===== src/rtl/memory_arbiter.sv =====
// memory_arbiter: single-port RAM arbiter for instruction fetch and data access.
// Ports:
//   CLK, RST               clock, synchronous active-high reset
//   iREN, iaddr            fetch request and address
//   ihit, imemload         fetch-complete pulse and last fetched word
//   dREN, dWEN, daddr,     data read/write request, address and store data
//   dstore
//   dhit, dmemload         data-complete pulse and last loaded word
//   halt                   blocks new fetch grants
//   ramREN, ramWEN,        RAM strobes, address and write data
//   ramaddr, ramstore
//   ramload, ram_ready     RAM read data and completion
//   timeout_err            sticky flag: RAM failed to complete within TIMEOUT cycles
module memory_arbiter #(
    parameter int unsigned TIMEOUT = 255
) (
    input  logic        CLK,
    input  logic        RST,
    input  logic        iREN,
    input  logic [31:0] iaddr,
    output logic        ihit,
    output logic [31:0] imemload,
    input  logic        dREN,
    input  logic        dWEN,
    input  logic [31:0] daddr,
    input  logic [31:0] dstore,
    output logic        dhit,
    output logic [31:0] dmemload,
    input  logic        halt,
    output logic        ramREN,
    output logic        ramWEN,
    output logic [31:0] ramaddr,
    output logic [31:0] ramstore,
    input  logic [31:0] ramload,
    input  logic        ram_ready,
    output logic        timeout_err
);
    typedef enum logic [1:0] {IDLE, ACCESS, RESP} state_t;
    localparam logic [7:0] LIMIT = 8'(TIMEOUT);
    state_t state, next;
    logic src_d, wr;
    logic [31:0] addr_q, store_q;
    logic [7:0] cnt;
    logic grant_d, grant_i, expired, discard;

    always_ff @(posedge CLK) begin
        if (RST) state <= IDLE;
        else     state <= next;
    end

    always_comb begin
        grant_d = dWEN || dREN;
        grant_i = iREN && !halt;
        expired = cnt == LIMIT;
        // a fetch whose request vanished or moved (branch/jump flush) is stale
        discard = !src_d && (!iREN || iaddr != addr_q);
        next    = state;
        case (state)
            IDLE:    next = (grant_d || grant_i) ? ACCESS : IDLE;
            ACCESS:  next = ram_ready ? (discard ? IDLE : RESP) : (expired ? IDLE : ACCESS);
            default: next = IDLE;
        endcase
        ramREN   = state == ACCESS && !wr;
        ramWEN   = state == ACCESS && wr;
        ramaddr  = addr_q;
        ramstore = store_q;
        ihit     = state == RESP && !src_d;
        dhit     = state == RESP && src_d;
    end

    always_ff @(posedge CLK) begin
        if (RST) begin
            src_d       <= 1'b0;
            wr          <= 1'b0;
            addr_q      <= '0;
            store_q     <= '0;
            cnt         <= '0;
            imemload    <= '0;
            dmemload    <= '0;
            timeout_err <= 1'b0;
        end else begin
            if (state == IDLE && (grant_d || grant_i)) begin
                src_d   <= grant_d;
                wr      <= dWEN;
                addr_q  <= grant_d ? daddr : iaddr;
                store_q <= dstore;
                cnt     <= 8'd1;
            end
            if (state == ACCESS) begin
                cnt <= cnt + 8'd1;
                if (ram_ready) begin
                    if (src_d && !wr) dmemload <= ramload;
                    if (!src_d && !discard) imemload <= ramload;
                end else if (expired) begin
                    timeout_err <= 1'b1;
                end
            end
        end
    end
endmodule


===== config.mk =====
export PLATFORM = asap7
export DESIGN_NAME = memory_arbiter
export DESIGN_NICKNAME = d
export VERILOG_FILES = /design/src/rtl/memory_arbiter.sv
export SDC_FILE = /design/constraint.sdc
export NUM_CORES = 1
export LEC_CHECK = 0
export BUFFER_PORTS_ARGS = -buffer_cell BUFx2_ASAP7_75t_R
export CORE_MARGIN = 1
export CORE_UTILIZATION = 24
export CORNER = WC
export DETAILED_ROUTE_END_ITERATION = 10
export GPL_TIMING_DRIVEN = 0
export SKIP_CTS_REPAIR_TIMING = 1
export SYNTH_ARGS = -nofsm -noshare
export SYNTH_HDL_FRONTEND = slang
export SYNTH_SLANG_ARGS = --single-unit

===== constraint.sdc =====
# times in ps, capacitances in fF
create_clock -name CLK -period 960 [get_ports CLK]
set_input_delay 288 -clock CLK [delete_from_list [all_inputs] [get_ports CLK]]
set_output_delay 288 -clock CLK [all_outputs]
set_load 3 [all_outputs]

==> key figures <==
Min path
  • Hold path cells: 1
  • Endpoint, Worst Hold: timeout_err
  • Hold Startpoint: timeout_err
  • Worst Hold Class: flip-flop to flip-flop

Synth
  • Synth area leaders: DFFHQNx1, OA211x2, BUFx2
  • Asr flop ratio synth: 0%
  • Post-synthesis simple-gate area fraction: 18.4%
  • Cells after synthesis: 918
  • Syn Nets: 1053
  • XOR/XNOR share of the synthesized area: 4.73%
  • Synth Flop Type: DFFHQNx1
  • Area share of the largest cell type after synthesis: 37.0%
  • Yosys reg bits: 141
  • Mapped Area: 111 um2
  • Syn_area_per_cell: 0.121 um2
  • Commonest cells post-synth: BUFx2, INVx1, DFFHQNx1, OA211x2, OR2x2
  • Largest family of logic cells by synthesized area: buffers and inverters
  • Compound-Gate Fraction of Synth Area: 19.4%
  • Yosys top cell by area: DFFHQNx1
  • Adder-cell share of the synthesized area: 0%
  • Register area share after synthesis: 37.0%
  • Synth unique cells: 34
  • Most numerous cell in the Yosys netlist: BUFx2
  • Syn. warnings: 1

Critical path
  • WP buf/inv: 3
  • Worst R2R End: imemload[3]
  • Delay-heaviest family, CP: buffers and inverters
  • CP Launch Type: flip-flop
  • Crit. End Element: output pin
  • Worst path slowest cell: DFFHQNx1
  • RR Startpoint: ramaddr[8]
  • Slowest stage delay, CP: 89 ps
  • Critical-path maximum fanout: 10
  • Critical-path cell list: BUFx2 -> INVx1 -> AND3x1 -> BUFx2
  • Worst path required time: 672 ps
  • Cells on worst reg2reg path: 7
  • Setup CP Type: flip-flop to output pin
  • CP Data Arrival Time: 382 ps
  • Setup slack, reg-to-reg: 425 ps
  • Most used cell, CP: BUFx2

CTS
  • Root Driver: BUFx8
  • H-tree lvl count: 4
  • CTS Buf Count: 17
  • Insertion delay of the later-clocked pin in the worst-skew pair: 116 ps
  • CTS Sinks: 141
  • CTS tree: built
  • Clock buffer depth: 2
  • Reg clk slew, reported paths: 19 ps

STA
  • Relative slew slack: 70.9%
  • Tightest Pin Transition: 93.0 ps
  • Min Hold Slack: 80.5 ps
  • Achievable Freq: 1490 MHz
  • Final setup TNS: 0 ps
  • Max-slew violations: 0
  • Number of setup violations in the final report: 0
  • Unrepaired setup endpoints after global routing: no
  • Period utilization: 69.8%
  • Final setup margin: 290 ps
  • Post-route minimum period: 670 ps
  • Fin. Hold Viols: 0
  • Setup Skew: 8.91 ps

Placement
  • GP Congestion: 0.553
  • I/O Buffers: 266
  • Placed cell area: 135 um2
  • Dpl ws: 198 ps
  • DP HPWL: 2530 um
  • Placed cell count: 1342

Final layout
  • Inserted Diodes: 0
  • Post-route non-filler standard cell count: 1374
  • Layout area overhead: 28.2%
  • NumNets Final: 1338
  • Layout Utilization: 31.1%
  • Finished layout cell area: 142 um2
  • Fillers: 2112
  • Share of layout cells above drive strength 1: 62.7%

Global route
  • M4 Usage GRT: 4.12%
  • GR M2 Demand/Resource: 16.5%
  • Total GRT Usage: 6.98%
  • First-pass GRT wire length: 4660 um
  • Largest net degree at the start of global routing: 17
  • Grt peak-use layer: M2
  • Vias in the first global route: 8071
  • GR M3 Demand/Resource: 11.7%
  • Grt ovf: 0

Drt
  • Final WL: 3180 um
  • First-iteration detailed-routing DRC count: 190
  • Routed vias/inst: 6.45
  • Antenna viol nets, final: 0
  • DR pass1 iterations: 4
  • DRC Markers: 0
  • Via count: 8862
  • Per-cell routed wire length: 2.31 um

Status
  • Run status: completed

Floorplan
  • Initial Util: 24.3%
  • Cell row count: 79
  • Die W: 23.5 um
  • Area of the die: 553 um2
  • IO Count: 268
  • Core footprint: 457 um2
  • Die H: 23.5 um

Power and ir drop
  • Pleak: 2080 nW
  • Pwr Total: 0.433 mW
  • Maximum vdd drop: 1.65 mV
  • Pwr dens: 3040 mW/mm2

Run
  • Max-cap violation count: 0
-- where the power goes --
part,switching [mW],internal [mW]
Sequential,0.00578,0.151
Combinational,0.0422,0.0488
Clock,0.0639,0.119
Total,0.112,0.319
-- state kept, by name (all words and copies together) (netlist names) --
signal / cells
ramstore: 32
state: 2
timeout_err: 1
wr: 1
imemload: 32
dmemload: 32
ramaddr: 32
cnt: 8
src_d: 1
-- kinds of logic (layout without fill, tap and decap cells) --
logic type	Yosys count	in the layout
flip-flops	141	141
AND/OR/NAND/NOR	216	216
AO/OA/AOI/OAI	193	193
buffers and inverters	336	634
XOR/XNOR	32	32
-- final cells by class --
| cell class | count | area, um2 | area share [%] |
|---|---|---|---|
| multi-input combinational | 441 | 47.3 | 33.2 |
| sequential | 141 | 41.1 | 28.9 |
| timing repair buffer | 266 | 19.4 | 13.6 |
| buffer | 192 | 16.4 | 11.5 |
| clock buffer | 26 | 6.85 | 4.81 |
| inverter | 144 | 6.31 | 4.43 |
| tap | 158 | 4.61 | 3.23 |
| clock inverter | 6 | 0.496 | 0.348 |
-- cells in the final DEF (no fill, tap or decap), types with 5 or more instances in the layout --
cell,n
AND2x2,35
AND3x1,8
AO21x1,39
AOI21x1,5
BUFx16f,16
BUFx2,425
BUFx4f,6
BUFx6f,33
DFFHQNx1,141
INVx1,143
NAND2x1,41
OA211x2,134
OR2x2,69
OR3x1,8
OR4x1,7
OR5x1,32
XNOR2x1,8
XNOR2x2,12
XOR2x2,12
-- worst max-delay path by stage --
| stage | from | end | slack (ps) | depth (start not counted) |
|---|---|---|---|---|
| after floorplan | iaddr[8] | imemload[10] | 286 | 7 |
| after global placement | dWEN | ramaddr[23] | 200 | 9 |
| after detailed placement | dWEN | ramaddr[19] | 198 | 9 |
| after CTS | state[1] | ihit | 280 | 4 |
| after global routing | state[1] | dhit | 269 | 4 |
| final | state[1] | dhit | 290 | 4 |
-- layer usage --
| metal | vias up | wire length (um) | part of all wire (%) |
|---|---|---|---|
| M6 | 0 | 0 | 0 |
| M7 | - | 0 | 0 |
| M4 | 126 | 412 | 13 |
| M3 | 620 | 1290 | 41 |
| M1 | 3478 | - | - |
| M2 | 4638 | 1350 | 42 |
| M5 | 0 | 126 | 4.0 |
No activity file was read; power rests on OpenSTA's default activity.
